`config.mk`:
```
export PLATFORM = asap7
export DESIGN_NAME = voxel_projector_flat
export DESIGN_NICKNAME = d
export VERILOG_FILES = /design/src/rtl/voxel_pkg.sv /design/src/rtl/voxel_projector_if.sv /design/src/rtl/voxel_store.sv /design/src/rtl/voxel_projector.sv /design/src/flat_wrapper.sv
export SDC_FILE = /design/constraint.sdc
export NUM_CORES = 1
export LEC_CHECK = 0
export BUFFER_PORTS_ARGS = -buffer_cell BUFx2_ASAP7_75t_R
export CAP_MARGIN = 20
export CORE_MARGIN = 1
export CORE_UTILIZATION = 56
export CORNER = BC
export CTS_BUF_LIST = BUFx2_ASAP7_75t_R BUFx4_ASAP7_75t_R BUFx8_ASAP7_75t_R
export CTS_CLUSTER_DIAMETER = 50
export DETAILED_ROUTE_END_ITERATION = 16
export PLACE_DENSITY = 0.83
export SLEW_MARGIN = 0
export SYNTH_ARGS = -nofsm -noshare
export SYNTH_HDL_FRONTEND = slang
export SYNTH_SLANG_ARGS = --single-unit
export TNS_END_PERCENT = 5
```
`constraint.sdc`:
```
# times in ps, capacitances in fF
create_clock -name clk -period 380 [get_ports clk]
set_input_delay 76 -clock clk [delete_from_list [all_inputs] [get_ports clk]]
set_output_delay 76 -clock clk [all_outputs]
set_load 1 [all_outputs]
```
`src/rtl/voxel_pkg.sv`:
```
// Shared definitions for the voxel projector: view-mode encodings and FSM states.
package voxel_pkg;

    localparam logic [1:0] MODE_TOP   = 2'd0;
    localparam logic [1:0] MODE_FRONT = 2'd1;
    localparam logic [1:0] MODE_SIDE  = 2'd2;

    typedef enum logic [2:0] {
        S_IDLE,
        S_RD,
        S_TST,
        S_WR,
        S_DONE
    } state_e;

endpackage

```
`src/rtl/voxel_projector_if.sv`:
```
// Framebuffer write port: valid/ready handshake shared with other RAM writers.
interface voxel_projector_if #(
    parameter int FB_ADDR_W = 12
);
    logic                 fb_we;
    logic                 fb_ready;
    logic [FB_ADDR_W-1:0] fb_addr;
    logic [7:0]           fb_d;

    modport master (output fb_we, output fb_addr, output fb_d, input fb_ready);
    modport slave  (input fb_we, input fb_addr, input fb_d, output fb_ready);
endinterface

```
`src/rtl/voxel_store.sv`:
```
// N x N x N 1-bit voxel RAM, synchronous read, addressed {x,y,z}; contents survive reset.
module voxel_store #(
    parameter int VX_BITS     = 3,
    parameter int INIT_PARITY = 1
) (
    input  logic                 clk,
    input  logic                 we_i,
    input  logic                 inhibit_i,
    input  logic [3*VX_BITS-1:0] addr_i,
    input  logic                 d_i,
    output logic                 q_o
);
    localparam int unsigned DEPTH = 1 << (3 * VX_BITS);

    // Power-up image: parity of x+y+z is the XOR of the three coordinate LSBs.
    function automatic logic [DEPTH-1:0] init_image();
        logic [DEPTH-1:0]     img;
        logic [3*VX_BITS-1:0] av;
        img = '0;
        if (INIT_PARITY != 0) begin
            for (int unsigned a = 0; a < DEPTH; a++) begin
                av     = (3*VX_BITS)'(a);
                img[a] = av[2*VX_BITS] ^ av[VX_BITS] ^ av[0];
            end
        end
        return img;
    endfunction

    logic [DEPTH-1:0] mem_q = init_image();
    logic             q_q;

    always_ff @(posedge clk) begin
        if (we_i && !inhibit_i) begin
            mem_q[addr_i] <= d_i;
        end
        q_q <= mem_q[addr_i];
    end

    assign q_o = q_q;

endmodule

```
`src/rtl/voxel_projector.sv`:
```
// Projects the voxel store onto the framebuffer: nearest occupied voxel per column, depth-shaded.
module voxel_projector
    import voxel_pkg::*;
#(
    parameter int         VX_BITS     = 3,
    parameter int         FB_ADDR_W   = 12,
    parameter int         FB_BASE     = 0,
    parameter int         FB_STRIDE   = 32,
    parameter logic [7:0] BG_COLOR    = 8'h00,
    parameter int         INIT_PARITY = 1
) (
    input  logic                 clk,
    input  logic                 reset,
    input  logic                 start,
    input  logic [1:0]           mode,
    output logic                 busy,
    output logic                 done,
    input  logic                 vox_we,
    input  logic [3*VX_BITS-1:0] vox_addr,
    input  logic                 vox_d,
    output logic                 vox_err,
    voxel_projector_if.master    fb
);
    localparam logic [VX_BITS-1:0] LAST = '1;

    state_e               state_q, state_d;
    logic [1:0]           mode_q, mode_d;
    logic [VX_BITS-1:0]   u_q, u_d, v_q, v_d, d_q, d_d;
    logic [7:0]           pix_q, pix_d;
    logic [FB_ADDR_W-1:0] addr_q, addr_d;
    logic                 err_q;

    logic [3*VX_BITS-1:0] rd_addr, store_addr;
    logic                 vox_q;
    logic [7:0]           shade;

    function automatic logic [FB_ADDR_W-1:0] pix_addr(logic [VX_BITS-1:0] u, logic [VX_BITS-1:0] v);
        return FB_ADDR_W'(FB_BASE + int'(v) * FB_STRIDE + int'(u));
    endfunction

    // Permute (u,v,depth) onto the store's {x,y,z}; mode 3 falls through to the top view.
    always_comb begin
        case (mode_q)
            MODE_FRONT: rd_addr = {u_q, d_q, v_q};
            MODE_SIDE:  rd_addr = {d_q, u_q, v_q};
            default:    rd_addr = {u_q, v_q, d_q};
        endcase
    end

    assign store_addr = busy ? rd_addr : vox_addr;
    assign shade      = 8'(d_q) << (8 - VX_BITS);

    voxel_store #(
        .VX_BITS    (VX_BITS),
        .INIT_PARITY(INIT_PARITY)
    ) u_store (
        .clk      (clk),
        .we_i     (vox_we),
        .inhibit_i(busy),
        .addr_i   (store_addr),
        .d_i      (vox_d),
        .q_o      (vox_q)
    );

    always_comb begin
        state_d = state_q;
        mode_d  = mode_q;
        u_d     = u_q;
        v_d     = v_q;
        d_d     = d_q;
        pix_d   = pix_q;
        addr_d  = addr_q;
        case (state_q)
            S_IDLE: begin
                if (start) begin
                    state_d = S_RD;
                    mode_d  = mode;
                    u_d     = '0;
                    v_d     = '0;
                    d_d     = '0;
                end
            end
            S_RD: state_d = S_TST;
            S_TST: begin
                if (vox_q || d_q == LAST) begin
                    pix_d   = vox_q ? 8'hFF - shade : BG_COLOR;
                    addr_d  = pix_addr(u_q, v_q);
                    state_d = S_WR;
                end else begin
                    d_d     = d_q + 1'b1;
                    state_d = S_RD;
                end
            end
            S_WR: begin
                if (fb.fb_ready) begin
                    d_d = '0;
                    if (u_q == LAST && v_q == LAST) begin
                        state_d = S_DONE;
                    end else begin
                        state_d = S_RD;
                        u_d     = u_q + 1'b1;
                        if (u_q == LAST) begin
                            v_d = v_q + 1'b1;
                        end
                    end
                end
            end
            S_DONE:  state_d = S_IDLE;
            default: state_d = S_IDLE;
        endcase
    end

    always_ff @(posedge clk or posedge reset) begin
        if (reset) begin
            state_q <= S_IDLE;
            mode_q  <= '0;
            u_q     <= '0;
            v_q     <= '0;
            d_q     <= '0;
            pix_q   <= '0;
            addr_q  <= '0;
            err_q   <= 1'b0;
        end else begin
            state_q <= state_d;
            mode_q  <= mode_d;
            u_q     <= u_d;
            v_q     <= v_d;
            d_q     <= d_d;
            pix_q   <= pix_d;
            addr_q  <= addr_d;
            err_q   <= vox_we && busy;
        end
    end

    assign busy       = (state_q == S_RD) || (state_q == S_TST) || (state_q == S_WR);
    assign done       = (state_q == S_DONE);
    assign vox_err    = err_q;
    assign fb.fb_we   = (state_q == S_WR);
    assign fb.fb_addr = addr_q;
    assign fb.fb_d    = pix_q;

endmodule

```
`src/flat_wrapper.sv`:
```
// flat-port wrapper written by rule: the top's interface ports become plain ports
module voxel_projector_flat import voxel_pkg::*;
#(
    parameter int         VX_BITS     = 3,
    parameter int         FB_ADDR_W   = 12,
    parameter int         FB_BASE     = 0,
    parameter int         FB_STRIDE   = 32,
    parameter logic [7:0] BG_COLOR    = 8'h00,
    parameter int         INIT_PARITY = 1
)
  (clk, reset, start, mode, busy, done, vox_we, vox_addr, vox_d, vox_err, fb_fb_we, fb_fb_addr, fb_fb_d, fb_fb_ready);
  voxel_projector_if #(.FB_ADDR_W(FB_ADDR_W)) fb_i ();
  input  logic clk;
  input  logic reset;
  input  logic start;
  input  logic [1:0] mode;
  output logic busy;
  output logic done;
  input  logic vox_we;
  input  logic [3*VX_BITS-1:0] vox_addr;
  input  logic vox_d;
  output logic vox_err;
  output wire logic [$bits(fb_i.fb_we)-1:0] fb_fb_we;
  output wire logic [$bits(fb_i.fb_addr)-1:0] fb_fb_addr;
  output wire logic [$bits(fb_i.fb_d)-1:0] fb_fb_d;
  input wire logic [$bits(fb_i.fb_ready)-1:0] fb_fb_ready;
  assign fb_fb_we = fb_i.fb_we;
  assign fb_fb_addr = fb_i.fb_addr;
  assign fb_fb_d = fb_i.fb_d;
  assign fb_i.fb_ready = fb_fb_ready;
  voxel_projector #(.VX_BITS(VX_BITS), .FB_ADDR_W(FB_ADDR_W), .FB_BASE(FB_BASE), .FB_STRIDE(FB_STRIDE), .BG_COLOR(BG_COLOR), .INIT_PARITY(INIT_PARITY)) u_core (.clk(clk), .reset(reset), .start(start), .mode(mode), .busy(busy), .done(done), .vox_we(vox_we), .vox_addr(vox_addr), .vox_d(vox_d), .vox_err(vox_err), .fb(fb_i));
endmodule
```
`asap7_excerpts/config.mk`:
```
# From asap7/config.mk (excerpt)
# A value set with ?= is a default, which the design's own settings replace.
export DONT_USE_CELLS          = *x1p*_ASAP7* *xp*_ASAP7*
export DONT_USE_CELLS          += SDF* ICG*
export MIN_ROUTING_LAYER       ?= M2
export MIN_CLK_ROUTING_LAYER   ?= M4
export MAX_ROUTING_LAYER       ?= M7
```
`asap7_excerpts/tech.lef`:
```
# From asap7/lef/asap7_tech_1x_201209.lef (excerpt)
LAYER M2
  TYPE ROUTING ;
  DIRECTION HORIZONTAL ;
  WIDTH 0.018 ;
  PITCH 0.045 0.036 ;
END M2
LAYER M3
  TYPE ROUTING ;
  DIRECTION VERTICAL ;
  PITCH 0.036 ;
  WIDTH 0.018 ;
END M3
LAYER M4
  TYPE ROUTING ;
  DIRECTION HORIZONTAL ;
  PITCH 0.048 ;
  WIDTH 0.024 ;
END M4
LAYER M5
  TYPE ROUTING ;
  DIRECTION VERTICAL ;
  PITCH 0.048 ;
  WIDTH 0.024 ;
END M5
LAYER M6
  TYPE ROUTING ;
  DIRECTION HORIZONTAL ;
  PITCH 0.064 ;
  WIDTH 0.032 ;
END M6
LAYER M7
  TYPE ROUTING ;
  DIRECTION VERTICAL ;
  PITCH 0.064 ;
  WIDTH 0.032 ;
  TYPE ROUTING ;
  DIRECTION VERTICAL ;
END M7
# From asap7/lef/asap7sc7p5t_28_R_1x_220121a.lef (excerpt)
SITE asap7sc7p5t
  CLASS CORE ;
  SIZE 0.054 BY 0.270 ;
END asap7sc7p5t
```
`asap7_excerpts/setRC.tcl`:
```
# From asap7/setRC.tcl (excerpt)
# Resistance in kohm and capacitance in fF, per um of wire. Final timing uses extracted values instead.
set_layer_rc -layer M2 -resistance 4.62311E-02 -capacitance 1.84542E-01
set_layer_rc -layer M3 -resistance 3.63251E-02 -capacitance 1.53955E-01
set_layer_rc -layer M4 -resistance 2.03083E-02 -capacitance 1.89434E-01
set_layer_rc -layer M5 -resistance 1.93005E-02 -capacitance 1.71593E-01
set_layer_rc -layer M6 -resistance 1.18619E-02 -capacitance 1.76146E-01
set_layer_rc -layer M7 -resistance 1.25311E-02 -capacitance 1.47030E-01
set_wire_rc -signal -resistance 3.23151E-02 -capacitance 1.73323E-01
set_wire_rc -clock -resistance 5.13971E-02 -capacitance 1.44549E-01
```
`asap7_excerpts/cells.lib`:
```
/* Excerpt of the cell library that the flow read, with its values unchanged. Cells: for some kinds
   of gate, the type with the most total area after synthesis of run 1. It also covers part of the
   worst setup path after synthesis of run 1. Delay tables are given for some arcs of that path.
   Where several tables fit an arc's edges, the slowest sets its delay; tables that set no delay on
   this path are left out. The other tables are samples, cut to their first index points. Units and
   nominal conditions, the same in each file, are given once. Everything else is left out. */
/* asap7/lib/NLDM/asap7sc7p5t_AO_RVT_FF_nldm_211120.lib.gz */
library (asap7sc7p5t_AO_RVT_FF_nldm_211120) {
  delay_model : table_lookup;
  capacitive_load_unit (1,ff);
  leakage_power_unit : "1pW";
  time_unit : "1ps";
  voltage_unit : "1V";
  nom_temperature : 0;
  nom_voltage : 0.77;
  operating_conditions (PVT_0P77V_0C) {
    process : 1;
    temperature : 0;
    voltage : 0.77;
  }
  power_lut_template (power_template_7x7_x1) {
    variable_1 : input_transition_time;
    variable_2 : total_output_net_capacitance;
  }
  cell (AOI21x1_ASAP7_75t_R) {
    area : 0.11664;
    leakage_power () {
      value : 80.7926;
    }
    pin (Y) {
      direction : output;
      function : "(!A1 * !B) + (!A2 * !B)";
      internal_power () {
        related_pin : "B";
        when : "(!A1 * !A2)";
        rise_power (power_template_7x7_x1) {
          index_1 ("5, 10, 20");
          index_2 ("0.36, 0.72");
          values ( \
            "0.3248, 0.329582", \
            "0.319334, 0.321987", \
            "0.323579, 0.324528" \
          );
        }
      }
    }
    pin (A1) {
      direction : input;
      capacitance : 1.23979;
    }
    pin (A2) {
      direction : input;
      capacitance : 1.08977;
    }
    pin (B) {
      direction : input;
      capacitance : 1.24162;
    }
  }
}
/* asap7/lib/NLDM/asap7sc7p5t_OA_RVT_FF_nldm_211120.lib.gz */
library (asap7sc7p5t_OA_RVT_FF_nldm_211120) {
  lu_table_template (delay_template_7x7_x1) {
    variable_1 : input_net_transition;
    variable_2 : total_output_net_capacitance;
  }
  cell (OAI22x1_ASAP7_75t_R) {
    area : 0.1458;
    pin (Y) {
      direction : output;
      function : "(!A1 * !A2) + (!B1 * !B2)";
      timing () {
        related_pin : "B1";
        timing_sense : negative_unate;
        timing_type : combinational;
        when : "(A1 * !A2 * !B2)";
        cell_fall (delay_template_7x7_x1) {
          index_1 ("5, 10, 20, 40, 80, 160, 320");
          index_2 ("0.72, 1.44, 2.88, 5.76, 11.52, 23.04, 46.08");
          values ( \
            "7.47174, 8.94624, 11.8601, 17.6394, 29.1255, 52.0381, 97.8716", \
            "8.48095, 9.97192, 12.9081, 18.6677, 30.1556, 53.1165, 98.9349", \
            "10.0124, 11.6986, 14.8424, 20.7056, 32.1841, 55.15, 100.997", \
            "12.1922, 14.174, 17.8559, 24.3908, 36.2996, 59.2779, 104.903", \
            "14.8489, 17.4748, 21.9549, 29.8162, 43.4295, 67.378, 113.186", \
            "17.8819, 21.2531, 27.2686, 37.2791, 53.8069, 81.3138, 129.277", \
            "20.5839, 25.2241, 33.0636, 46.0633, 67.5575, 101.316, 156.404" \
          );
        }
      }
    }
    pin (A1) {
      direction : input;
      capacitance : 1.19764;
    }
    pin (A2) {
      direction : input;
      capacitance : 1.33519;
    }
    pin (B1) {
      direction : input;
      capacitance : 1.10439;
    }
    pin (B2) {
      direction : input;
      capacitance : 1.24926;
    }
  }
}
/* asap7/lib/NLDM/asap7sc7p5t_SIMPLE_RVT_FF_nldm_211120.lib.gz */
library (asap7sc7p5t_SIMPLE_RVT_FF_nldm_250407) {
  cell (AND3x1_ASAP7_75t_R) {
    area : 0.08748;
    cell_leakage_power : 64.4823;
    leakage_power () {
      value : 64.4823;
    }
    pin (Y) {
      direction : output;
      function : "(A * B * C)";
    }
    pin (A) {
      direction : input;
      capacitance : 0.653322;
    }
    pin (B) {
      direction : input;
      capacitance : 0.612447;
    }
    pin (C) {
      direction : input;
      capacitance : 0.645417;
    }
  }
  cell (NAND2x1_ASAP7_75t_R) {
    area : 0.08748;
    cell_leakage_power : 73.0228;
    leakage_power () {
      value : 73.0228;
    }
    pin (Y) {
      direction : output;
      function : "(!A) + (!B)";
    }
    pin (A) {
      direction : input;
      capacitance : 1.07898;
    }
    pin (B) {
      direction : input;
      capacitance : 1.08055;
    }
  }
  cell (OR2x2_ASAP7_75t_R) {
    area : 0.08748;
    cell_leakage_power : 106.799;
    leakage_power () {
      value : 106.799;
    }
    pin (Y) {
      direction : output;
      function : "(A) + (B)";
    }
    pin (A) {
      direction : input;
      capacitance : 0.574119;
    }
    pin (B) {
      direction : input;
      capacitance : 0.572042;
    }
  }
}
/* asap7/lib/NLDM/asap7sc7p5t_SEQ_RVT_FF_nldm_220123.lib */
library (asap7sc7p5t_SEQ_RVT_FF_nldm_220123) {
  lu_table_template (delay_template_7x7) {
    variable_1 : input_net_transition;
    variable_2 : total_output_net_capacitance;
  }
  power_lut_template (passive_power_template_7x1) {
    variable_1 : input_transition_time;
  }
  cell (DFFASRHQNx1_ASAP7_75t_R) {
    area : 0.37908;
    pin (QN) {
      direction : output;
      function : "IQN";
      timing () {
        related_pin : "CLK";
        timing_sense : non_unate;
        timing_type : rising_edge;
        cell_rise (delay_template_7x7) {
          index_1 ("5, 10, 20, 40, 80, 160, 320");
          index_2 ("0.72, 1.44, 2.88, 5.76, 11.52, 23.04, 46.08");
          values ( \
            "36.9439, 40.4758, 46.3054, 55.9834, 72.4464, 103.23, 163.707", \
            "38.459, 42.001, 47.8334, 57.5094, 74.0094, 104.727, 165.441", \
            "41.1668, 44.7092, 50.5411, 60.2201, 76.7139, 107.432, 168.159", \
            "45.1073, 48.6359, 54.4694, 64.1477, 80.6348, 111.372, 172.001", \
            "50.24, 53.786, 59.6159, 69.2883, 85.7843, 116.456, 177.253", \
            "56.9003, 60.432, 66.263, 75.9417, 92.3965, 123.158, 183.723", \
            "64.9872, 68.507, 74.3301, 83.9773, 100.474, 131.281, 191.669" \
          );
        }
      }
    }
    pin (CLK) {
      direction : input;
      capacitance : 0.503152;
    }
    pin (D) {
      direction : input;
      capacitance : 0.623429;
    }
    pin (RESETN) {
      direction : input;
      capacitance : 0.802909;
    }
    pin (SETN) {
      direction : input;
      capacitance : 1.16446;
    }
    ff (IQN,IQNN) {
      clear : "!SETN";
      clocked_on : "CLK";
      next_state : "!D";
      preset : "!RESETN";
    }
  }
  cell (DFFHQNx1_ASAP7_75t_R) {
    area : 0.2916;
    leakage_power () {
      value : 150.698;
    }
    pin (QN) {
      direction : output;
      function : "IQN";
    }
    pin (CLK) {
      direction : input;
      capacitance : 0.52201;
      internal_power () {
        when : "(!D * !QN)";
        fall_power (passive_power_template_7x1) {
          index_1 ("5, 10, 20");
          values ( \
            "0.729938, 0.724046, 0.718802" \
          );
        }
      }
    }
    pin (D) {
      direction : input;
      capacitance : 0.62135;
    }
    ff (IQN,IQNN) {
      clocked_on : "CLK";
      next_state : "!D";
    }
  }
}
```
* Word level (Yosys, flattened, before mapping)
Index checks and enable logic that the tools add are counted.
** Cells by class
- Add/subtract/negate cells :: 5
- Muxes and demuxes :: 24
- Reduce and logical (&&, ||, !) cells :: 17
- Eq/ne operators :: 14
- Order comparisons :: 2
** Operators with widths (number)
- $bwmux 512 :: 1
- $mux 3 :: 11
- $pmux 9 s2 :: 1
- $eq 3x3->1 const B :: 4
- $pmux 3 s2 :: 2
- $pmux 3 s4 :: 1
- $lt 9x10->1 const B :: 1
- $add 3x1->3 const B :: 3
- $add 8x3->9 :: 1
- $bmux 1 s9 :: 1
- $demux 1 s9 :: 1
- $ge 9x1->1 const B :: 1
- $mux 9 :: 1
- $pmux 3 s3 :: 1
- $mux 8 :: 1
- $reduce_and 4->1 :: 2
- $sub 8x8->8 const A :: 1
- $eq 3x2->1 const B :: 2
- $ne 2x2->1 const B :: 3
- $reduce_and 2->1 :: 3
- $reduce_and 5->1 :: 1
- $logic_and 1x1->1 :: 4
- $ne 2x1->1 const B :: 2
- $eq 3x1->1 const B :: 1
- other kinds (9) :: 12
** Word-level totals
- Register bits :: 548
- Word-level logic and storage cells :: 72
- Bits of input ports :: 17
- Output and inout port bits :: 24

* Longest topological paths before layout
Gate-level depths: netlist of run 1.
- Word-level depth :: 9
- Depth in mapped cells :: 15
- Mapped depth without buffers :: 11

* By module
From an unflattened synthesis of run 1, not the netlist that was laid out.
** Unflattened totals
- Cells, all modules :: 3594
- Area, all modules :: 428.054 µm²
** By module, submodules not included
- voxel_store :: area each 403.458 µm², times used 1, seq. area each 149.591 µm², cells each 3401
- voxel_projector :: area each 24.596 µm², times used 1, seq. area each 9.477 µm², cells each 193

* Worst setup path after synthesis of run 1
No wires, ideal clock.
- Kind :: reg2reg
- Start point :: reg u_core.mode_q[1]
- End point :: reg u_core.u_store.q_q (netlist: u_core.u_store.q_o)
- Library setup time :: 10.3 ps
- Path slack :: 25.7 ps
- Cell stages (with the launch flop) :: 14
- Arrival :: 344.0 ps
- Path through :: DFFASRHQNx1 XNOR2x2 OR4x1 AND3x1 BUFx3 BUFx3 BUFx3 BUFx3 OA211x2 OR4x1 AOI221x1 OAI22x1 OR5x1 OR4x1
** On the way
- Cells in the longest elaborated chain, start to end :: 5
- Elaborated cells on any way between the ends :: 6
- Classes of those cells :: 2 x eq/ne; 4 x mux
** Ends and longest elaborated chain
- from (decl) :: RTL line voxel_projector.sv:27 : logic [1:0] mode_q, mode_d;
- from (signal assigned) :: RTL line voxel_projector.sv:125 : mode_q <= mode_d;
- $eq 2x2->1 or $eq 2x1->1 (tied branches) :: RTL line voxel_projector.sv:43 : case (mode_q)
- $pmux 9 s2 (*) :: RTL line voxel_projector.sv:43
- $mux 9 (*) :: RTL line voxel_projector.sv:50 : assign store_addr = busy ? rd_addr : vox_addr;
- $bmux 1 s9 (*) :: RTL line voxel_store.sv:36 : q_q <= mem_q[addr_i];
- $mux 1 (implied by the code) (*) :: RTL line voxel_store.sv:36
- to (signal assigned) :: RTL line voxel_store.sv:36
- to (decl) :: RTL line voxel_store.sv:30 : logic q_q;
Every way passes the cells marked *; elsewhere a longest branch is shown, timed or not. The select of a mux whose other input is x is not followed.
A chain may end at the register's enable or synchronous reset.

* Worst setup path after layout of run 1
- Start point :: reg u_core.state_q[0]
- End point :: reg u_core.u_store.q_q (netlist: u_core.u_store.q_o)
** On the way
- Cells in the longest elaborated chain, start to end :: 6
- Elaborated cells on any way between the ends :: 8
- Classes of those cells :: 3 x eq/ne; 3 x mux; 2 x reduce/logical
** Ends and longest elaborated chain
- from (decl) :: RTL line voxel_projector.sv:26 : state_e state_q, state_d;
- from (signal assigned) :: RTL line voxel_projector.sv:124 : state_q <= state_d;
- $eq 3x1->1 or $eq 3x2->1 (tied branches) :: RTL line voxel_projector.sv:135 : assign busy = (state_q == S_RD) || (state_q == S_TST) || (state_q == S_WR);
- $logic_or 1x1->1 :: RTL line voxel_projector.sv:135
- $logic_or 1x1->1 (*) :: RTL line voxel_projector.sv:135
- $mux 9 (*) :: RTL line voxel_projector.sv:50
- $bmux 1 s9 (*) :: RTL line voxel_store.sv:36
- $mux 1 (implied by the code) (*) :: RTL line voxel_store.sv:36
Marks and branches as above.

* Cells and area after synthesis of run 1, for the excerpt's cell types
** Cells by type
- DFFHQNx1 :: number 513, area of all instances 149.591 µm²
- AOI21x1 :: number 477, area of all instances 55.637 µm²
- AND3x1 :: number 560, area of all instances 48.989 µm²
- OR2x2 :: number 480, area of all instances 41.990 µm²
- NAND2x1 :: number 412, area of all instances 36.042 µm²
- DFFASRHQNx1 :: number 25, area of all instances 9.477 µm²
- OAI22x1 :: number 2, area of all instances 0.292 µm²
- other types (35) :: number 995, area of all instances 93.166 µm²
- total :: number 3464, area of all instances 435.184 µm²

* Worst setup path after synthesis of run 1, arc by arc
No wires, ideal clock.
** Start of the path
- Kind :: reg2reg
- Launch clock arrival :: 0.0 ps
** Arcs
- DFFASRHQNx1 :: timing arc CLK->QN, edge in and out rise->rise, input slew 0.0 ps, fanout 7, load 5.81 fF, arc delay 54.6 ps, arrival at the output 54.6 ps
- XNOR2x2 :: timing arc A->Y, edge in and out rise->fall, input slew 44.1 ps, fanout 7, load 5.13 fF, arc delay 37.8 ps, arrival at the output 92.4 ps
- OR4x1 :: timing arc D->Y, edge in and out fall->fall, input slew 18.1 ps, fanout 3, load 1.81 fF, arc delay 31.6 ps, arrival at the output 124.0 ps
- AND3x1 :: timing arc A->Y, edge in and out fall->fall, input slew 15.5 ps, fanout 1, load 0.69 fF, arc delay 13.1 ps, arrival at the output 137.1 ps
- BUFx3 :: timing arc A->Y, edge in and out fall->fall, input slew 6.1 ps, fanout 7, load 4.27 fF, arc delay 15.5 ps, arrival at the output 152.6 ps
- BUFx3 :: timing arc A->Y, edge in and out fall->fall, input slew 10.4 ps, fanout 10, load 5.88 fF, arc delay 18.3 ps, arrival at the output 170.9 ps
- BUFx3 :: timing arc A->Y, edge in and out fall->fall, input slew 13.0 ps, fanout 10, load 7.90 fF, arc delay 20.8 ps, arrival at the output 191.7 ps
- BUFx3 :: timing arc A->Y, edge in and out fall->fall, input slew 16.2 ps, fanout 10, load 10.29 fF, arc delay 23.8 ps, arrival at the output 215.6 ps
- OA211x2 :: timing arc A2->Y, edge in and out fall->fall, input slew 20.1 ps, fanout 1, load 0.66 fF, arc delay 25.1 ps, arrival at the output 240.7 ps
- OR4x1 :: timing arc A->Y, edge in and out fall->fall, input slew 9.3 ps, fanout 1, load 0.98 fF, arc delay 23.6 ps, arrival at the output 264.3 ps
- AOI221x1 :: timing arc B1->Y, edge in and out fall->rise, input slew 11.3 ps, fanout 1, load 1.10 fF, arc delay 12.5 ps, arrival at the output 276.8 ps
- OAI22x1 :: timing arc B1->Y, edge in and out rise->fall, input slew 19.9 ps, fanout 1, load 0.52 fF, arc delay 9.5 ps, arrival at the output 286.3 ps
- OR5x1 :: timing arc D->Y, edge in and out fall->fall, input slew 11.1 ps, fanout 1, load 0.63 fF, arc delay 31.7 ps, arrival at the output 318.0 ps
- OR4x1 :: timing arc D->Y, edge in and out fall->fall, input slew 10.8 ps, fanout 1, load 0.62 fF, arc delay 26.0 ps, arrival at the output 344.0 ps
** End of the path
- Arrival :: 344.0 ps
- Required time :: 369.7 ps
- Path slack :: 25.7 ps

==> results of run 1 <==
## worst max-delay path: stages (launching register included)
cell and delay (ps):
DFFASRHQNx1 55, NAND2x2 20, BUFx3 20, AND4x1 26
OR3x4 24, BUFx6f 19, BUFx6f 21, NAND2x1 10
AO33x2 30, AO221x1 22, AO22x1 20, AO221x1 27
OA211x2 25, OR4x1 23
## metal layers
layer  vias to the layer above  GRT usage [%]
M6                           0              0
M1                       11700              -
M2                       16500           29.5
M3                        1967           24.5
M5                           0           1.98
M7                           -              0
M4                         162           2.51
## area by class of cell
cell class / count / area, sq um / area share, %
clock inverters: 11 / 0.714 / 0.158
clock buffers: 96 / 15.1 / 3.33
inverters: 72 / 3.18 / 0.703
well taps: 256 / 7.46 / 1.65
multi-input cells: 2464 / 244 / 53.9
flip-flops and latches: 538 / 159 / 35.2
tie cells: 31 / 1.36 / 0.300
repair buffers: 200 / 21.7 / 4.79
## power by group through the flow
stage	Clock (mW)	Combinational, mW	Sequential [mW]
global placement	0	5.14	2.88
detailed placement	0	5.16	2.88
finish	1.78	5.23	2.81
global route	1.85	5.36	2.82
floorplan	0	4.38	2.86
CTS	1.78	5.17	2.81
## final timing paths
kind / from / to / slack [ps]
min in group asynchronous: reset / u_core.fb.fb_d[7]$_DFFE_PP0P_ / 41
worst min-delay path: vox_we / u_core.vox_err$_DFF_PP0_ / 21
worst max-delay path: u_core.state_q[0]$_DFFE_PP0P_ / u_core.u_store.q_o$_DFF_P_ / 10
max in group asynchronous: reset / u_core.d_q[2]$_DFFE_PP0P_ / 313
worst min register to register: u_core.u_store.mem_q[9]$_DFFE_PP_ / u_core.u_store.mem_q[9]$_DFFE_PP_ / 45
worst max register to register: u_core.state_q[0]$_DFFE_PP0P_ / u_core.u_store.q_o$_DFF_P_ / 10
## layout by cell type, fill, tap and decap left out, types with 71 or more instances in the layout
cell type and n:
OR2x2 480, BUFx6f 78, INVx1 71, BUFx3 88
AO33x2 76, AOI21x1 477, AND2x2 128, BUFx8 80
NAND2x1 412, DFFHQNx1 513, AND3x1 543
## registers in the layout (all words and copies together), names as in the netlist
signal / count
u_core.v_q: 3
u_core.state_q: 3
u_core.d_q: 3
u_core.u_store.q_o: 1
u_core.fb.fb_addr: 6
u_core.u_store.mem_q: 512
u_core.u_q: 3
u_core.mode_q: 2
u_core.fb.fb_d: 4
u_core.vox_err: 1
## cells by family (layout without fill, tap and decap cells)
logic type      Yosys count  after routing  share of synthesized area (%)
compound gates          770            770                           21.5
flops                   538            538                           36.6
simple gates           1692           1692                           34.3
other cells               2             31                         0.0201
buf+inv                 460            379                           7.55
xor+xnor                  2              2                         0.0771
==> out/summary.txt, run 1 <==
Worst-path clk slew -> 13 ps
# DRC -> 0
Cells after Synth -> 3,464
pin count of the biggest net entering global routing -> 121
Root Buffer -> BUFx8
worst-path fanout max -> 28
Finished Cell Area -> 452 sq um
Filler Cell Count -> 3,693
die area -> 893 sq um
max_slew headroom -> 25.1%
nets -> 3,384
TritonRoute pass-1 iters -> 4
final setup vio count -> 0
antenna-violating nets left -> 0
flops & latches, synth -> 538
PwrDens -> 21,700 nW/um^2
status -> finished clean
Slew Viols, Final -> 0
gpl congestion -> 0.585
Worst Hold Depth -> 2
Top FF cell, synth -> DFFHQNx1
fraction of registers with async set/reset -> 4.65%
Die X-Extent -> 29.9 um
most common library cells after synthesis -> 560 x AND3x1, 513 x DFFHQNx1, 480 x OR2x2
register area share after synthesis -> 36.6%
VDD IR max -> 10.5 mV
synthesized area -> 435 sq um
worst slack, placed -> 12.0 ps
Initial Utilization -> 56.8%
vias -> 30,300
Area growth syn-to-layout -> 3.88%
Post-CTS Resized -> 0
synth top area cells -> DFFHQNx1 34%, AOI21x1 13%, AND3x1 11%
Placement Cell Area -> 436 sq um
Total Routing Usage GR -> 12.0%
post-synth top area share -> 34.4%
Slew @ Worst Pin -> 240 ps
post-CTS setup buffer count -> 0
DRT M2 WL -> 3260 um
core area -> 766 sq um
Setup CP Type -> flip-flop to flip-flop
Max Cap Viol -> 0
vias per inst -> 8.26
number of CTS-inserted buffers -> 60
worst min path class -> primary input to flip-flop
P_int -> 5.97 mW
nature of the critical path endpoint -> flip-flop
Yosys cell types -> 42
DIE HEIGHT -> 29.9 um
initial drt markers -> 944
clock buffer depth -> 3
unrepaired setup endpoints after global routing -> no
most frequent cell after synthesis -> AND3x1
Setup Skew -> 6.62 ps
CTS tree -> built
Mean Syn Cell Area -> 0.126 sq um
M3 WL -> 4540 um
Setup TNS Final -> 0 ps
Startpoint Class -> flip-flop
Switching Share -> 39.2%
H-Tree Depth -> 2
Reg power frac -> 28.6%
Worst Reg-to-Reg Cells -> 13
placed insts -> 3,561
crit path time final -> 370 ps
Clock Latency Late Sink -> 71 ps
Non-Filler Instances -> 3,668
setup ws final -> 10.3 ps
DP HPWL -> 5910 um
num rows -> 102
WHS -> 21.5 ps
clock sinks -> 538
Top Metal Used -> M5
Logic pwr share -> 53.2%
vias in the first global route -> 26,200
Core Util, Final -> 59.0%
# diodes -> 0
switching power total -> 3.85 mW
total grt overflow -> 0
WP data arrival -> 435 ps
Tcrit/Tclk final -> 97.3%
first-pass GRT wire length -> 14,000 um
Boundary Pins -> 41
share of layout cells above drive strength 1 -> 33.2%
Yosys top cell by area -> DFFHQNx1
worst endpoint required time -> 445 ps
Total Routed Length -> 9180 um
WL/cell -> 2.50 um
Hold Fails Final Rpt -> 0
Peak Freq -> 2700 MHz
Clock Power Share -> 18.2%
Pwr Total -> 9.82 mW
PortBufs -> 34
Leakage Power -> 326 nW
M4 Wirelength -> 1180 um
CTS hold repair buffers -> 0
Yosys warning total -> 1
Note: power is estimated with default switching activity, not from simulation.
==> inputs of run 2 (changes only) <==
- SETUP_SLACK_MARGIN: default -> 20.0
==> run 2 against run 1 <==
Net effect:
- first-iteration DRC count fell by 11%
- critical path type unchanged
- die area did not move
- non-clock buffer count grew 15
- clock skew increased by 0.15 ps
- cell area rose by 0.60%
- combinational power grew 2%
- sequential power about the same
- global-route usage hardly changed
- fmax increased by 2.6%
- utilization rose by 0.35 points
==> out/summary.txt, run 2 (synthesized netlist as in run 1, its figures left out) <==
Worst-path clk slew -> 13 ps (about the same)
unrepaired setup endpoints after global routing -> no (unchanged)
switching power total -> 3.88 mW (was 3.85 mW)
DRT M2 WL -> 3290 um (was 3260 um)
# diodes -> 0 (unchanged)
pin count of the biggest net entering global routing -> 121 (unchanged)
nature of the critical path endpoint -> flip-flop (unchanged)
die area -> 893 sq um (unchanged)
Filler Cell Count -> 3,666 (was 3,693)
Reg power frac -> 28.2% (was 28.6%)
Worst Reg-to-Reg Cells -> 11 (was 13)
PwrDens -> 21,900 nW/um^2 (was 21,700 nW/um^2)
Hold Fails Final Rpt -> 0 (unchanged)
crit path time final -> 360 ps (was 370 ps)
TritonRoute pass-1 iters -> 4 (unchanged)
vias -> 30,500 (was 30,300)
crit path cell chain -> XNOR2x2 > OR4x1 > AND3x4 > BUFx12f > BUFx6f > BUFx6f > OA211x2 > OR3x1 > AO221x1 > OA211x2 > OR4x1 (was NAND2x2 > BUFx3 > AND4x1 > OR3x4 > BUFx6f > BUFx6f > NAND2x1 > AO33x2 > AO221x1 > AO22x1 > AO221x1 > OA211x2 > OR4x1)
VDD IR max -> 10.6 mV (was 10.5 mV)
vias in the first global route -> 26,200 (about the same)
slowest stage delay, CP -> 51 ps (was 55 ps)
P_int -> 6.06 mW (was 5.97 mW)
Switching Share -> 39.0% (was 39.2%)
Largest Register -> u_core.u_store.mem_q (unchanged)
Peak Freq -> 2780 MHz (was 2700 MHz)
Clock Latency Late Sink -> 72 ps (was 71 ps)
commonest non-fill, non-tap cells in the layout -> 543 x AND3x1, 513 x DFFHQNx1, 480 x OR2x2 (unchanged)
r2r startpoint -> u_core.mode_q[1]$_DFFE_PP0P_ (was u_core.state_q[0]$_DFFE_PP0P_)
vias per inst -> 8.28 (was 8.26)
final setup vio count -> 0 (unchanged)
Setup TNS Final -> 0 ps (unchanged)
Min-Delay Endpoint -> u_core.vox_err$_DFF_PP0_ (unchanged)
clock sinks -> 538 (unchanged)
CP Buf/Inv Count -> 3 (unchanged)
Total Routing Usage GR -> 12.0% (about the same)
gpl congestion -> 0.585 (unchanged)
worst endpoint required time -> 445 ps (about the same)
Area growth syn-to-layout -> 4.50% (was 3.88%)
Tcrit/Tclk final -> 94.8% (was 97.3%)
CP top delay family -> simple AND/OR/NAND/NOR gates (was compound AO/OA/AOI/OAI gates)
hold path start -> vox_we (unchanged)
num rows -> 102 (unchanged)
antenna-violating nets left -> 0 (unchanged)
max FFs per register -> 512 (unchanged)
area of the multi-input gates -> 244 sq um (about the same)
CP max stage cell -> DFFASRHQNx1 (unchanged)
Die X-Extent -> 29.9 um (unchanged)
clock buffer depth -> 3 (unchanged)
WL/cell -> 2.51 um (was 2.50 um)
CTS tree -> built (unchanged)
worst-path fanout max -> 20 (was 28)
total grt overflow -> 0 (unchanged)
# DRC -> 0 (unchanged)
Boundary Pins -> 41 (unchanged)
Setup CP Type -> flip-flop to flip-flop (unchanged)
DIE HEIGHT -> 29.9 um (unchanged)
M4 Wirelength -> 1200 um (was 1180 um)
PortBufs -> 34 (unchanged)
Initial Utilization -> 56.8% (unchanged)
Slew @ Worst Pin -> 234 ps (was 240 ps)
sequential cell area -> 159 sq um (unchanged)
Top Metal Used -> M5 (unchanged)
number of CTS-inserted buffers -> 60 (unchanged)
core area -> 766 sq um (unchanged)
M3 WL -> 4570 um (was 4540 um)
max_slew headroom -> 26.9% (was 25.1%)
Setup Skew -> 6.76 ps (was 6.62 ps)
Slew Viols, Final -> 0 (unchanged)
reg2reg end -> u_core.u_store.q_o$_DFF_P_ (unchanged)
initial drt markers -> 842 (was 944)
worst min path class -> primary input to flip-flop (unchanged)
status -> finished clean (unchanged)
DP HPWL -> 5910 um (unchanged)
CTS hold repair buffers -> 0 (unchanged)
Root Buffer -> BUFx8 (unchanged)
Clock Power Share -> 17.9% (was 18.2%)
share of layout cells above drive strength 1 -> 33.6% (was 33.2%)
first-pass GRT wire length -> 14,000 um (about the same)
Max Cap Viol -> 0 (unchanged)
Worst Hold Depth -> 2 (unchanged)
WP data arrival -> 425 ps (was 435 ps)
most common cell after layout, fill and taps aside -> AND3x1 (unchanged)
Leakage Power -> 329 nW (was 326 nW)
Total Routed Length -> 9250 um (was 9180 um)
Core Util, Final -> 59.4% (was 59.0%)
flop-to-flop setup slack -> 20 ps (was 10 ps)
H-Tree Depth -> 2 (unchanged)
Startpoint Class -> flip-flop (unchanged)
Logic pwr share -> 53.8% (was 53.2%)
nets -> 3,399 (was 3,384)
-- run 2: cell count changes in the layout (fill, tap and decap cells not counted), sizes merged --
cell / change
BUF: +15
-- run 2: final cells by class --
cell class	count	area share, %
tie	31	0.298
clock inverter	11	0.157
sequential	538	35.0
multi-input combinational	2464	53.6
tap	256	1.64
inverter	72	0.702
clock buffer	96	3.31
timing repair buffer	215	5.31
-- run 2: worst max-delay path by stage --
stage	start	endpoint	slack, ps	depth (start not counted)
6_report	u_core.mode_q[1]$_DFFE_PP0P_	u_core.u_store.q_o$_DFF_P_	20	11
5_1_grt	u_core.state_q[1]$_DFFE_PP0P_	u_core.u_store.q_o$_DFF_P_	18	13
4_1_cts	u_core.state_q[1]$_DFFE_PP0P_	u_core.u_store.q_o$_DFF_P_	21	12
3_5_place_dp	vox_addr[0]	u_core.u_store.q_o$_DFF_P_	12	13
3_3_place_gp	vox_addr[0]	u_core.u_store.q_o$_DFF_P_	14	13
2_1_floorplan	u_core.mode_q[1]$_DFFE_PP0P_	u_core.u_store.q_o$_DFF_P_	26	13
-- run 2: per-stage QoR --
| step | area, sq um | instances | total power [mW] | setup WS (ps) | hold WS (ps) |
|---|---|---|---|---|---|
| after floorplan | 436 | 3493 | 7.24 | 25.7 | 43.6 |
| after global placement | 436 | 3561 | 8.02 | 13.7 | 44.5 |
| after detailed placement | 436 | 3561 | 8.05 | 12.0 | 44.4 |
| after CTS | 452 | 3669 | 9.77 | 21.0 | 15.0 |
| after global routing | 455 | 3683 | 10.2 | 18.3 | 17.1 |
| final | 455 | 3683 | 9.95 | 19.8 | 21.5 |
-- run 2: layer usage --
metal	GRT usage, %	up-vias
M4	2.51	157
M6	0	0
M3	24.5	1950
M7	0	-
M5	1.98	0
M2	29.5	16700
M1	-	11700
-- run 2: power groups by stage --
| stage | Clock (mW) | Combinational [mW] | Sequential (mW) |
|---|---|---|---|
| floorplan | 0 | 4.38 | 2.86 |
| global placement | 0 | 5.14 | 2.88 |
| detailed placement | 0 | 5.16 | 2.88 |
| CTS | 1.78 | 5.18 | 2.81 |
| global route | 1.85 | 5.48 | 2.82 |
| finish | 1.78 | 5.35 | 2.81 |
-- run 2: worst reg2reg max path, delay by kind of cell, from the launching register on --
| kind | cells | stage delay [ps] |
|---|---|---|
| DFF | 1 | 51 |
| buffers and inverters | 3 | 65 |
| xor gates and xnor gates | 1 | 38 |
| AOI/OAI and AO/OA | 3 | 91 |
| and+or+nand+nor | 4 | 110 |
-- run 2: timing repair --
item	in CTS	in global routing
pin swaps	0	4
endpoints found under the hold margin	0	0
setup buffers	1	11
endpoints found under the setup margin	1	2
gates resized for setup	0	23
cloned	0	3
==> inputs of run 3 (changes only) <==
- CORE_MARGIN: 1 -> default
- GPL_TIMING_DRIVEN: default -> 0
==> run 3 against run 2 <==
Net effect:
- sequential power barely moved
- sequential share of layout area fell by 1.0 points
- critical path depth is 4 higher
- largest cell class unchanged
- clock-buffer cell count up 1
- critical path type unchanged
==> out/summary.txt, run 3 (synthesized netlist as in run 1, its figures left out) <==
max_slew headroom -> 51.0% (was 26.9%)
Max Cap Viol -> 0 (unchanged)
core area -> 766 sq um (unchanged)
commonest non-fill, non-tap cells in the layout -> 560 x AND3x1, 513 x DFFHQNx1, 480 x OR2x2 (was 543 x AND3x1, 513 x DFFHQNx1, 480 x OR2x2)
worst endpoint required time -> 447 ps (was 445 ps)
status -> finished clean (unchanged)
nature of the critical path endpoint -> flip-flop (unchanged)
Tcrit/Tclk final -> 99.2% (was 94.8%)
CTS hold repair buffers -> 0 (unchanged)
Pwr Total -> 10.6 mW (was 9.95 mW)
Non-Filler Instances -> 3,918 (was 3,683)
worst min path class -> primary input to flip-flop (unchanged)
first-pass GRT wire length -> 18,800 um (was 14,000 um)
vias -> 35,200 (was 30,500)
vias in the first global route -> 29,400 (was 26,200)
Slew @ Worst Pin -> 157 ps (was 234 ps)
nets -> 3,631 (was 3,399)
WL/cell -> 3.47 um (was 2.51 um)
placed insts -> 3,782 (was 3,561)
Setup CP Type -> flip-flop to flip-flop (unchanged)
pin count of the biggest net entering global routing -> 26 (was 121)
Startpoint Class -> flip-flop (unchanged)
worst-path fanout max -> 7 (was 20)
crit path time final -> 377 ps (was 360 ps)
CTS tree -> built (unchanged)
Largest Register -> u_core.u_store.mem_q (unchanged)
num rows -> 102 (unchanged)
unrepaired setup endpoints after global routing -> yes (was no)
Hold Fails Final Rpt -> 0 (unchanged)
# diodes -> 0 (unchanged)
PortBufs -> 33 (was 34)
Root Buffer -> BUFx8 (unchanged)
Filler Cell Count -> 3,905 (was 3,666)
DP HPWL -> 9080 um (was 5910 um)
gpl congestion -> 0.649 (was 0.585)
Slew Viols, Final -> 0 (unchanged)
VDD IR max -> 10.2 mV (was 10.6 mV)
DIE HEIGHT -> 29.9 um (unchanged)
CP max stage cell -> DFFASRHQNx1 (unchanged)
Total Routing Usage GR -> 17.7% (was 12.0%)
total grt overflow -> 0 (unchanged)
vias per inst -> 8.98 (was 8.28)
die area -> 893 sq um (unchanged)
Placement Cell Area -> 446 sq um (was 436 sq um)
H-Tree Depth -> 2 (unchanged)
TritonRoute pass-1 iters -> 6 (was 4)
Peak Freq -> 2650 MHz (was 2780 MHz)
crit path cell chain -> BUFx6f > XOR2x1 > AND4x1 > BUFx6f > OR3x1 > BUFx6f > BUFx12f > BUFx6f > NAND2x1 > AO33x2 > OR4x1 > AND3x1 > OA21x2 > OR5x1 > OR4x1 (was XNOR2x2 > OR4x1 > AND3x4 > BUFx12f > BUFx6f > BUFx6f > OA211x2 > OR3x1 > AO221x1 > OA211x2 > OR4x1)
Total Routed Length -> 13,600 um (was 9250 um)
Boundary Pins -> 41 (unchanged)
number of CTS-inserted buffers -> 61 (was 60)
Leakage Power -> 337 nW (was 329 nW)
Setup Skew -> 5.68 ps (was 6.76 ps)
Finished Cell Area -> 468 sq um (was 455 sq um)
clock sinks -> 538 (unchanged)
Core Util, Final -> 61.1% (was 59.4%)
Worst-path clk slew -> 13 ps (about the same)
most common cell after layout, fill and taps aside -> AND3x1 (unchanged)
Clock Latency Late Sink -> 73 ps (was 72 ps)
Die X-Extent -> 29.9 um (unchanged)
max FFs per register -> 512 (unchanged)
share of layout cells above drive strength 1 -> 37.4% (was 33.6%)
clock buffer depth -> 3 (unchanged)
PwrDens -> 22,600 nW/um^2 (was 21,900 nW/um^2)
initial drt markers -> 997 (was 842)
Setup TNS Final -> 0 ps (unchanged)
Most common cell on crit path -> BUFx6f
antenna-violating nets left -> 0 (unchanged)
Initial Utilization -> 56.8% (unchanged)
final setup vio count -> 0 (unchanged)
WP data arrival -> 444 ps (was 425 ps)
# DRC -> 0 (unchanged)
slowest stage delay, CP -> 47 ps (was 51 ps)
Area growth syn-to-layout -> 7.60% (was 4.50%)
==> run 3: repair_timing <==
| action | in CTS | in global routing |
|---|---|---|
| pin swaps | 11 | 5 |
| setup endpoints to repair | 13 | 5 |
| setup buffers | 19 | 1 |
| gates cloned | 5 | 0 |
| resized for setup | 129 | 4 |
==> run 3: power breakdown <==
part / total [mW] / switching (mW) / leakage, nW / internal, mW
clock: 1.80 / 0.815 / 13.0 / 0.982
combinational: 5.99 / 3.38 / 256 / 2.61
sequential: 2.80 / 0.213 / 68.2 / 2.59
total: 10.6 / 4.41 / 337 / 6.19
==> run 3: layout make-up <==
class	count	area, sq um	area share, %
buffer	388	33.0	7.06
clock buffer	97	14.8	3.17
clock inverter	14	0.904	0.193
inverter	72	3.18	0.679
multi-input combinational	2464	244	52.0
sequential	538	159	34.0
tap	256	7.46	1.59
tie	31	1.36	0.290
timing repair buffer	58	4.88	1.04
==> run 3: critical path, delay by kind of cell, from the launching register on <==
kind / cells / cell delay, ps
simple gates: 7 / 155
buf+inv: 5 / 85
xor+xnor: 1 / 22
compound gates: 2 / 49
flops: 1 / 47
==> run 3: worst paths after layout <==
check	start	to	slack, ps	cells after the start
worst max-delay path	u_core.mode_q[0]$_DFFE_PP0P_	u_core.u_store.q_o$_DFF_P_	3	15
min in group asynchronous	reset	u_core.state_q[1]$_DFFE_PP0P_	41	2
worst min register to register	u_core.u_store.mem_q[93]$_DFFE_PP_	u_core.u_store.mem_q[93]$_DFFE_PP_	46	2
worst min-delay path	vox_we	u_core.vox_err$_DFF_PP0_	20	2
max in group asynchronous	reset	u_core.fb.fb_d[7]$_DFFE_PP0P_	313	2
worst max register to register	u_core.mode_q[0]$_DFFE_PP0P_	u_core.u_store.q_o$_DFF_P_	3	15
==> run 3: metal layers <==
metal	routed length (um)	global-route usage [%]	part of all wire, %
M7	15	0.162	0.11
M6	52	0.194	0.38
M5	583	4.93	4.3
M4	2630	7.87	19
M3	6340	34.9	47
M2	3970	38.6	29
==> run 3: through the flow <==
step,worst slack [ps],hold WS (ps)
finish,3.19,20.1
global route,2.79,18.0
CTS,14.9,16.8
detailed placement,-31.5,44.8
global placement,-32.7,44.6
floorplan,25.7,43.6
